$ cat config.mk
export PLATFORM = asap7
export DESIGN_NAME = wav_ahb2apb
export DESIGN_NICKNAME = d
export VERILOG_FILES = /design/src/rtl/wav_ahb2apb.sv
export SDC_FILE = /design/constraint.sdc
export NUM_CORES = 1
export LEC_CHECK = 0
export ABC_CLOCK_PERIOD_IN_PS = 265
export BUFFER_PORTS_ARGS = -buffer_cell BUFx4_ASAP7_75t_R
export CELL_PAD_IN_SITES_DETAIL_PLACEMENT = 2
export CELL_PAD_IN_SITES_GLOBAL_PLACEMENT = 2
export CORE_ASPECT_RATIO = 1.75
export CORE_MARGIN = 2
export CORE_UTILIZATION = 33
export CORNER = BC
export DETAILED_ROUTE_END_ITERATION = 12
export GPL_TIMING_DRIVEN = 0
export PLACE_DENSITY = 0.88
export SLEW_MARGIN = 0
export SYNTH_ARGS = -nofsm -noshare
export SYNTH_HDL_FRONTEND = slang
export SYNTH_SLANG_ARGS = --single-unit
$ cat constraint.sdc
# times in ps, capacitances in fF
create_clock -name i_hclk -period 265 [get_ports i_hclk]
set_input_delay 13.25 -clock i_hclk [delete_from_list [all_inputs] [get_ports i_hclk]]
set_output_delay 13.25 -clock i_hclk [all_outputs]
set_load 1 [all_outputs]
$ cat src/rtl/wav_ahb2apb.sv
// wav_ahb2apb: AHB-Lite slave to APB3 master bridge, one 32-bit transfer at a time.
// Define WAV_AHB2APB_PSLVERR_EN to turn APB slave errors into AHB ERROR responses.
module wav_ahb2apb #(
   parameter int AWIDTH = 32,
   parameter int DWIDTH = 32
) (
   input  logic              i_hclk,
   input  logic              i_hrst_n,
   input  logic              i_hsel,
   input  logic [AWIDTH-1:0] i_haddr,
   input  logic              i_hwrite,
   input  logic [1:0]        i_htrans,
   input  logic [2:0]        i_hsize,
   input  logic [2:0]        i_hburst,
   input  logic [DWIDTH-1:0] i_hwdata,
   input  logic              i_hready,
   output logic              o_hready,
   output logic [1:0]        o_hresp,
   output logic [DWIDTH-1:0] o_hrdata,
   output logic [AWIDTH-1:0] o_paddr,
   output logic              o_psel,
   output logic              o_penable,
   output logic              o_pwrite,
   output logic [DWIDTH-1:0] o_pwdata,
   input  logic [DWIDTH-1:0] i_prdata,
   input  logic              i_pready,
   input  logic              i_pslverr
);
   localparam logic [2:0] AHB_SIZE_WORD  = 3'b010;
   localparam logic [1:0] AHB_RESP_OK    = 2'b00;
   localparam logic [1:0] AHB_RESP_ERROR = 2'b01;
   typedef enum logic [2:0] {IDLE, WDATA, SETUP, ACCESS, ERR1, ERR2} state_t;
   state_t state_q, state_d;
   logic accept, legal, err, can_accept;
   logic unused_ok;
   assign accept     = i_hsel & i_hready & i_htrans[1];
   assign legal      = (i_hsize == AHB_SIZE_WORD) && (i_haddr[1:0] == 2'b00);
   assign can_accept = (state_q == IDLE) || (state_q == ERR2);
`ifdef WAV_AHB2APB_PSLVERR_EN
   assign err       = i_pslverr;
   assign unused_ok = ^i_hburst;
`else
   assign err       = 1'b0;
   assign unused_ok = ^{i_hburst, i_pslverr};
`endif
   always_comb begin
      state_d = state_q;
      case (state_q)
         IDLE, ERR2: state_d = !accept ? IDLE : !legal ? ERR1 : i_hwrite ? WDATA : SETUP;
         WDATA:      state_d = SETUP;
         SETUP:      state_d = ACCESS;
         ACCESS:     state_d = !i_pready ? ACCESS : err ? ERR1 : IDLE;
         ERR1:       state_d = ERR2;
         default:    state_d = IDLE;
      endcase
   end
   // Outputs are registered decodes of the next state so they align with state_q.
   always_ff @(posedge i_hclk or negedge i_hrst_n) begin
      if (!i_hrst_n) begin
         state_q   <= IDLE;
         o_hready  <= 1'b1;
         o_hresp   <= AHB_RESP_OK;
         o_hrdata  <= '0;
         o_psel    <= 1'b0;
         o_penable <= 1'b0;
         o_pwrite  <= 1'b0;
         o_paddr   <= '0;
         o_pwdata  <= '0;
      end else begin
         state_q   <= state_d;
         o_hready  <= (state_d == IDLE) || (state_d == ERR2);
         o_hresp   <= ((state_d == ERR1) || (state_d == ERR2)) ? AHB_RESP_ERROR : AHB_RESP_OK;
         o_psel    <= (state_d == SETUP) || (state_d == ACCESS);
         o_penable <= (state_d == ACCESS);
         if (accept && can_accept) begin
            o_paddr  <= i_haddr;
            o_pwrite <= i_hwrite;
         end
         if (state_q == WDATA) o_pwdata <= i_hwdata;
         if ((state_q == ACCESS) && i_pready && !err && !o_pwrite) o_hrdata <= i_prdata;
      end
   end
endmodule
# Yosys cells after proc, flatten, opt, wreduce, memory -nomap -nowiden
# Cells that the tools add are included.
# totals
latchBits	0
out_inout_bits	102
ram_bits	0
wordCells	40
mem_bits_ro	0
register_bits	104
inputBits	111
mem_count	0
# classes
n_mux	6
n_addsub	0
div	0
bitwise_logic	2
n_lt_le_gt_ge	0
shifts	0
n_mul	0
n_eq_ne	10
reduce_logical	13
# op_table
operator	count
$eq 3x2->1 const B	5
$pmux 3 s5	1
$eq 3x3->1 const B	4
$logic_not 3->1	2
$mux 3	2
$logic_and 1x1->1	4
$logic_or 1x1->1	4
$mux 2	2
$eq 3x1->1 const B	1
$and 1x1->1	2
$logic_not 2->1	1
$reduce_or 2->1	1
$logic_not 1->1	1
$mux 1	1

# Longest topological paths before layout
# Gate-level depths: netlist of the first run.
# depth
ltp_word	8
depth_mapped	6
depth_no_buf	4

# Worst setup path before layout of the first run
# Ideal clock, no wire load.
# synth_timing
kind	register to register
start	register state_q[0]
end	register o_pwdata[0]
slack_ps	103.7
period_less_slack_ps	161.3
path_buffers	2
setup_time_ps	14.7
required_time_ps	250.3
path_stages_with_launch	6
arrival_ps	146.7
cell_sequence	DFFASRHQNx1 INVx1 AND3x1 BUFx3 BUFx2 OA21x2
# synth_between
elab_chain_len	1
# synth_rtl
element	line_no	rtl
from (decl)	33	state_t state_q, state_d;
from (signal assigned)	70	state_q <= state_d;
$eq 3x1->1	79	if (state_q == WDATA) o_pwdata <= i_hwdata;
to (signal assigned)	79	
to (decl)	24	output logic [DWIDTH-1:0] o_pwdata,
# No other way between the ends.
# A chain may end at the register's enable or synchronous reset.

==> results of run 1 <==
==> where the power goes <==
part           total (mW)  switching (mW)  leakage (nW)  internal, mW
Sequential           1.20           0.203          11.7         0.994
Clock               0.309           0.210          1.11        0.0989
Combinational        1.70           0.731          40.9         0.972
Total                3.21            1.14          53.8          2.07
==> kinds of logic (layout without fill, tap and decap cells) <==
group	Yosys count	in the layout	share of synthesized area
flip-flops	102	102	0.589
AO/OA/AOI/OAI	101	101	0.142
AND/OR/NAND/NOR	109	109	0.150
buffers and inverters	132	548	0.115
other	2	103	0.00133
XOR/XNOR	1	1	0.00244
==> worst max path at each step <==
| stage | slack (ps) | start | depth (start not counted) | to |
|---|---|---|---|---|
| 3_5_place_dp | 88 | o_hresp[0]$_DFF_PN0_ | 4 | o_pwrite$_DFFE_PN0P_ |
| 5_1_grt | 78 | o_hresp[0]$_DFF_PN0_ | 4 | o_paddr[26]$_DFFE_PN0P_ |
| 3_3_place_gp | 92 | state_q[0]$_DFF_PN0_ | 5 | o_pwdata[0]$_DFFE_PN0P_ |
| 4_1_cts | 84 | state_q[1]$_DFF_PN0_ | 4 | o_paddr[7]$_DFFE_PN0P_ |
| 2_1_floorplan | 104 | state_q[0]$_DFF_PN0_ | 5 | o_pwdata[0]$_DFFE_PN0P_ |
| 6_report | 81 | o_hresp[0]$_DFF_PN0_ | 4 | o_paddr[3]$_DFFE_PN0P_ |
==> sequential cells by signal (all words and copies together) (netlist names) <==
register and cells:
o_hrdata 32, o_paddr 32, o_pwdata 32, state_q 2
o_hready 1, o_hresp 1, o_penable 1, o_pwrite 1
==> cell usage after synthesis, types with 2 or more instances <==
master       count
BUFx3            4
NOR2x1          64
AND3x1          34
BUFx2           16
AO21x1          70
INVx1          105
NAND2x1          2
AO21x2          27
OR3x1            2
BUFx12f          4
DFFASRHQNx1    102
BUFx6f           2
OA21x2           3
==> layout by cell type (no fill, tap or decap), drive strengths merged <==
cell and count:
AND2 1, AND3 34, AND4 1, AND5 1
AO21 97, BUF 435, DFFASRHQN 102, INV 113
NAND2 3, NOR2 64, OA21 3, OA211 1
OR2 1, OR3 2, OR4 1, OR5 1
TIEHI 102, TIELO 1, XNOR2 1
==> metal layers <==
layer	global-route usage	share of wire	up-vias
M1	-	-	2279
M2	0.191	0.32	3515
M3	0.244	0.53	455
M4	0.0484	0.10	106
M5	0.0275	0.042	2
M6	0	0	0
M7	0	0	-
==> cell type report <==
class                   instances  area [um2]  share of cell area
tie cells                     103        4.51              0.0407
flip-flops and latches        102        38.7               0.349
repair buffers                400        35.2               0.318
multi-input cells             211        19.3               0.175
well taps                     136        3.97              0.0358
clock buffers                   9       0.919             0.00830
plain buffers                  26        2.86              0.0258
inverters                     106        4.67              0.0422
clock inverters                 7       0.583             0.00527
==> per-stage QoR <==
stage	cells	utilization	total power [mW]	area, um2	worst slack [ps]
CTS	1088	0.565	3.15	110	83.9
detailed placement	890	0.489	2.79	95.0	88.1
global placement	890	0.489	2.74	95.0	92.4
floorplan	548	-	2.04	70.0	104
finish	1100	0.569	3.21	111	81.0
global route	1100	0.569	3.31	111	77.6
==> metrics, run 1 <==
status=finished with violations; violated checks=negative hold slack; yosys warns=1; commonest register cell after synthesis=DFFASRHQNx1; top post-synthesis cells by area=DFFASRHQNx1, AO21x1, NOR2x1, INVx1, AND3x1; Max Root-Sink Buffers=2; Relative slew margins=0.309; CP bufs+invs=1; M3 routed WL=1.62 mm; Hold WC Path Type=input port to asynchronous set/reset pin; DR vias/cell=between 5 and 6; max cap viols=0; I/O Buffers=206; worst slew pin tran=221 ps; Routed wire per std cell=2.76 um; top cell type by total area after synthesis=DFFASRHQNx1; fmax=5.44 GHz; worst reg-to-reg setup slack=slightly above 80 ps; GP Congestion=0.553; Fin Clk Skew=2.97 ps; Critical Path End Type=flop; crit path cell chain=XNOR2x2 > NAND2x2 > BUFx2 > AO21x1; Distinct cells, synth=25; Tcrit/Tclk final=0.694; Fin. Hold Viols=3; PwrDens=between 20,000 and 30,000 mW/mm2; Top Ports=213; Fillers=1,454; WP data arrival=221 ps; DIE AREA=approximately 330 um2; DIE HEIGHT=22.7 um; CP max FO=10; Max VDD drop=0.00965 V; Syn Area/Cell=0.147 um2; Worst R2R End=o_paddr[3]$_DFFE_PN0P_; Sink Count=102; #FFs+latches synth=102; Site Rows=68; Die Wd=14.7 um; initial DRC count=65; insertion delay to the later sink of the worst-skew pair=just under 50 ps; sequential area share after synthesis=0.589; Reg2Reg Launch Point=o_hresp[0]$_DFF_PN0_; CP max stage cell=DFFASRHQNx1; routed wl M4=between 300 and 400 um; R2R depth=4; first-pass GRT wire length=between 4 and 5 mm; # Post-CTS Setup Buffers=0; Crit Path Class=flop to flop; max-slew violations=0; Worst-path clk slew=23 ps; DRT antenna net count=0; top cell type's share of synthesized area=0.589; count of cells resized by post-cts repair=0; FFs w/ async S/R, synth=1.00; CTS HTree Levels=3; drt total wl=around 3.0 mm; Vias=6,357; final setup vio count=0; share of cells above drive strength 1=0.498; ANT cells=0; Core Area=194 um2; Syn Inst Count=447; CTS Buf Count=9; CP max stage delay=56 ps; drt first pass iters=4; Post-Syn Area=between 60 and 70 um2; GR Overflow Total=0; largest net degree at the start of global routing=103; routed length on M2=approximately 980 um; CP Data Required Time=between 300 and 400 ps; RSZ-0062 raised after global routing=no; vias in the first global route=between 6,000 and 7,000; leak pwr=53.8 nW; All-Layer GR Usage=0.106; critical path's top delay family=flip-flops; initial core utilization=0.338; nets=1,070; startpoint types=flop; # hold bufs at CTS=182; clock root buffer=BUFx4; CTS tree=built; post-detail-place hpwl=1.77 mm; min Tclk post-route=184 ps; TNS Setup=0 ps; DRC errors left=0; WHS=-0.630 ps; P&R area growth vs syn=68.7%
Power figures use the tool's default switching activity.
==> inputs of run 2 (changes only) <==
- ABC_CLOCK_PERIOD_IN_PS: 265 -> 180
- CORE_UTILIZATION: 33 -> 31
- PLACE_DENSITY: 0.88 -> 0.84
- clock period: 265 -> 180 ps (I/O delays scaled with it)
==> metrics, run 2 (synthesized netlist as in run 1, its figures left out) <==
status=finished with violations; violated checks=negative hold slack, max-slew violations; Placed Cells=894; final core occ=0.561; leading cell type in the layout, fill and taps excluded=BUFx2; max cap viols=0; FF/Latch Area=38.7 um2; max-slew violations=10; DRT antenna net count=0; first-pass GRT wire length=4.11 mm; drt total wl=~3.3 mm; DIE HEIGHT=between 20 and 25 um; R2R depth=4; share of cells above drive strength 1=0.526; P&R area growth vs syn=76.3%; GP Congestion=0.546; CTS tree=built; Routed wire per std cell=approximately 2.8 um; Tcrit/Tclk final=0.997; Site Rows=70; post-detail-place hpwl=1.74 mm; Hold WC Path Type=input port to asynchronous set/reset pin; Vias=6,760; CP max FO=10; clock root buffer=BUFx4; largest net degree at the start of global routing=103; WP data arrival=approximately 220 ps; Max Root-Sink Buffers=2; Relative slew margins=-0.0134; CTS Buf Count=9; pre-CTS setup slack=~3.4 ps; vias in the first global route=~6,600; Core Area=206 um2; drt first pass iters=4; initial DRC count=a little under 90; Worst-path clk slew=22 ps; Worst R2R End=o_paddr[19]$_DFFE_PN0P_; DRC errors left=0; startpoint types=flop; WHS=-8.73 ps; multi-input logic area=19.3 um2; insertion delay to the later sink of the worst-skew pair=51 ps; Design Power=4.89 mW; RSZ-0062 raised after global routing=yes; final setup vio count=0; DIE AREA=roughly 350 um2; nets=1,128; I/O Buffers=206; Regs by FF count=o_hrdata (32), o_paddr (32), o_pwdata (32); worst reg-to-reg setup slack=0.5 ps; min Tclk post-route=180 ps; DR vias/cell=between 5 and 6; leak pwr=57.7 nW; final std cells w/o fill=1,160; Fin. Hold Viols=3; Sink Count=slightly above 100; All-Layer GR Usage=0.0954; placed cell areas=95.1 um2; worst setup margin=just under 0.5 ps; Max VDD drop=0.0134 V; Top Ports=roughly 210; Fin Clk Skew=roughly 4.2 ps; post-route cell area=116 um2; CTS HTree Levels=3; Reg2Reg Launch Point=state_q[0]$_DFF_PN0_; Die Wd=between 10 and 15 um; CP Data Required Time=218 ps; worst slew pin tran=324 ps; Fillers=1,565; GR Overflow Total=0; ANT cells=0; PwrDens=~42,000 mW/mm2; Crit Path Class=flop to flop; Critical Path End Type=flop; commonest cells after routing, fill and taps aside=BUFx2, BUFx4, INVx1; initial core utilization=0.318; fmax=~5.6 GHz
-- run 2: timing repair --
action                                  4_1_cts  5_1_grt
endpoints found under the setup margin        0       90
endpoints found under the hold margin       121       79
gates resized for setup                       0       14
hold buffers                                183       59
setup buffers                                 0        8
-- run 2: area by class of cell --
class	count	area share
buffer	26	0.0261
clock buffer	14	0.0151
inverter	106	0.0405
multi-input combinational	211	0.167
sequential	102	0.334
tap	140	0.0353
tie	103	0.0389
timing repair buffer	458	0.343
-- run 2: worst max-delay path, cell delays in order, from the launching register on --
cell	delay (ps)
DFFASRHQNx1	55
XNOR2x2	39
NAND2x2	22
BUFx2	29
AO21x1	18
-- run 2: how the worst max path moves through the flow --
| stage | depth (start not counted) | to | startpoint | slack [ps] |
|---|---|---|---|---|
| CTS | 4 | o_paddr[2]$_DFFE_PN0P_ | o_hresp[0]$_DFF_PN0_ | 0.9 |
| finish | 4 | o_paddr[19]$_DFFE_PN0P_ | state_q[0]$_DFF_PN0_ | 0.5 |
| global placement | 4 | o_pwrite$_DFFE_PN0P_ | o_hresp[0]$_DFF_PN0_ | 7 |
| detailed placement | 4 | o_pwrite$_DFFE_PN0P_ | o_hresp[0]$_DFF_PN0_ | 3 |
| floorplan | 5 | o_pwdata[0]$_DFFE_PN0P_ | state_q[0]$_DFF_PN0_ | 19 |
| global route | 4 | o_paddr[24]$_DFFE_PN0P_ | o_hresp[0]$_DFF_PN0_ | -2 |
-- run 2: power by group --
part	leakage (nW)	switching [mW]	total (mW)	internal (mW)
combinational	44.6	1.11	2.60	1.49
sequential	11.7	0.305	1.77	1.47
clock	1.41	0.278	0.517	0.239
total	57.7	1.70	4.89	3.20
-- run 2: per-layer routing --
layer  wire length [um]  share of wire  GRT usage
M6                    0              0          0
M3                 1690           0.52      0.205
M7                    0              0          0
M5                  118          0.036     0.0281
M2                 1060           0.33      0.173
M4                  383           0.12     0.0582
-- run 2: metrics by stage --
step | setup TNS (ps) | hold WS, ps
2_1_floorplan | 0 | -16.8
4_1_cts | 0 | -17.2
3_5_place_dp | 0 | 29.7
5_1_grt | -27.2 | -4.48
3_3_place_gp | 0 | 29.5
6_report | 0 | -8.73
==> inputs of run 3 (changes only) <==
- CORE_MARGIN: 2 -> 1.2
- RECOVER_POWER: default -> 100
==> metrics, run 3 (synthesized netlist as in run 1, its figures left out) <==
DIE AREA=about 290 um2; max cap viols=1; Site Rows=70; Top Ports=213; max-slew violations=94; Reg2Reg Launch Point=state_q[1]$_DFF_PN0_; All-Layer GR Usage=0.111; drt total wl=about 3.1 mm; Relative slew margins=-0.0890; PwrDens=approximately 42,000 mW/mm2; CTS Buf Count=9; initial core utilization=0.318; final core occ=0.560; drt first pass iters=4; startpoint types=flop; final setup vio count=0; min Tclk post-route=180 ps; ANT cells=0; violated checks=max-capacitance violations, max-slew violations; Fin. Hold Viols=0; HP Start=i_prdata[25]; RSZ-0062 raised after global routing=yes; placed cell areas=~95 um2; clock root buffer=BUFx4; insertion delay to the later sink of the worst-skew pair=between 40 and 50 ps; GP Congestion=0.550; Sink Count=102; Vias=6,679; CTS HTree Levels=3; Die Wd=~13 um; P&R area growth vs syn=76.0%; CP max FO=10; routed length on M2=approximately 980 um; status=finished with violations; commonest cells after routing, fill and taps aside=BUFx2, BUFx4, INVx1; Crit Path Class=flop to flop; GR Overflow Total=0; Routed wire per std cell=around 2.7 um; M3 routed WL=1.72 mm; CP Data Required Time=217 ps; DR vias/cell=5.75; Critical Path End Type=flop; routed wl M4=269 um; Regs by FF count=o_hrdata (32), o_paddr (32), o_pwdata (32); leak pwr=57.1 nW; Fillers=between 1,500 and 2,000; nets=1,128; post-route cell area=115 um2; Hold WC Path Type=input port to flop; Tcrit/Tclk final=1.00; DRC errors left=0; initial DRC count=109; leading cell type in the layout, fill and taps excluded=BUFx2; CTS tree=built; Max Root-Sink Buffers=2; post-detail-place hpwl=1.56 mm; Worst-path clk slew=23 ps; vias in the first global route=6,455; Max VDD drop=0.0139 V; Core Area=206 um2; Worst Setup SP=state_q[1]$_DFF_PN0_; DRT antenna net count=0; fmax=5.56 GHz; first-pass GRT wire length=3.97 mm; I/O Buffers=206; worst slew pin tran=348 ps; largest net degree at the start of global routing=just over 100; Fin Clk Skew=2.81 ps; DIE HEIGHT=21.6 um; share of cells above drive strength 1=0.526; WP data arrival=217 ps
-- run 3: cell types whose count changed in the layout (fill, tap and decap cells not counted) --
| cell | previous run | this run |
|---|---|---|
| BUFx2 | 251 | 260 |
| BUFx3 | 18 | 14 |
| BUFx4f | 3 | 1 |
| BUFx4 | 215 | 214 |
| BUFx6f | 3 | 2 |
| BUFx8 | 3 | 2 |
| INVx1 | 104 | 105 |
| INVx2 | 1 | 0 |
| INVx3 | 1 | 2 |
| INVx4 | 0 | 1 |
-- run 3: final timing paths --
kind / slack [ps] / endpoint / depth (start not counted)
setup / recovery: 0.06 / o_hrdata[4]$_DFFE_PN0P_ / 6
hold / removal: 2 / o_hrdata[25]$_DFFE_PN0P_ / 4
setup reg to reg: 0.06 / o_hrdata[4]$_DFFE_PN0P_ / 6
hold reg to reg: 48 / o_paddr[27]$_DFFE_PN0P_ / 2
max in group asynchronous: 37 / o_hready$_DFF_PN1_ / 2
min in group asynchronous: 35 / o_hrdata[23]$_DFFE_PN0P_ / 2
-- run 3: repair_timing --
item,in CTS,in global routing
gates resized for setup,0,6
setup buffers,1,5
endpoints found under the setup margin,8,59
endpoints found under the hold margin,124,74
hold buffers,183,63
pin swaps,0,1
-- run 3: report_power, final --
part / switching [mW] / internal, mW
Sequential: 0.309 / 1.47
Clock: 0.290 / 0.228
Combinational: 1.09 / 1.48
Total: 1.69 / 3.18
-- run 3: final cells by class --
type                            count  area [um2]  share of cell area
Tap cell                          140        4.08              0.0354
Multi-Input combinational cell    211        19.3               0.167
Clock inverter                      2       0.160             0.00139
Tie cell                          103        4.51              0.0390
Clock buffer                       14        1.65              0.0143
Inverter                          106        4.67              0.0404
Timing Repair Buffer              458        39.5               0.342
Sequential cell                   102        38.7               0.335
Buffer                             26        2.95              0.0255
-- run 3: stage by stage --
step	setup WS (ps)	power (mW)	setup TNS, ps	hold WS [ps]	std cells
detailed placement	0.633	4.07	0	29.6	894
global route	-2.88	5.02	-23.9	-0.682	1162
floorplan	18.7	3.00	0	-16.8	548
CTS	1.56	4.67	0	-17.2	1094
finish	0.0643	4.87	0	1.87	1162
global placement	3.78	4.01	0	29.4	894
-- run 3: worst max-delay path, cell delays in order, from the launching register on --
cell,delay (ps)
DFFASRHQNx1,57
INVx3,13
AND5x2,33
BUFx12f,17
BUFx12f,16
AO21x1,16
BUFx3,13
-- run 3: per-layer routing --
layer	vias to the layer above	GRT usage	part of all wire
M7	-	0	0
M6	0	0	0
M5	0	0.0329	0.037
M4	109	0.0430	0.087
M3	469	0.253	0.56
M2	3706	0.209	0.32
M1	2395	-	-
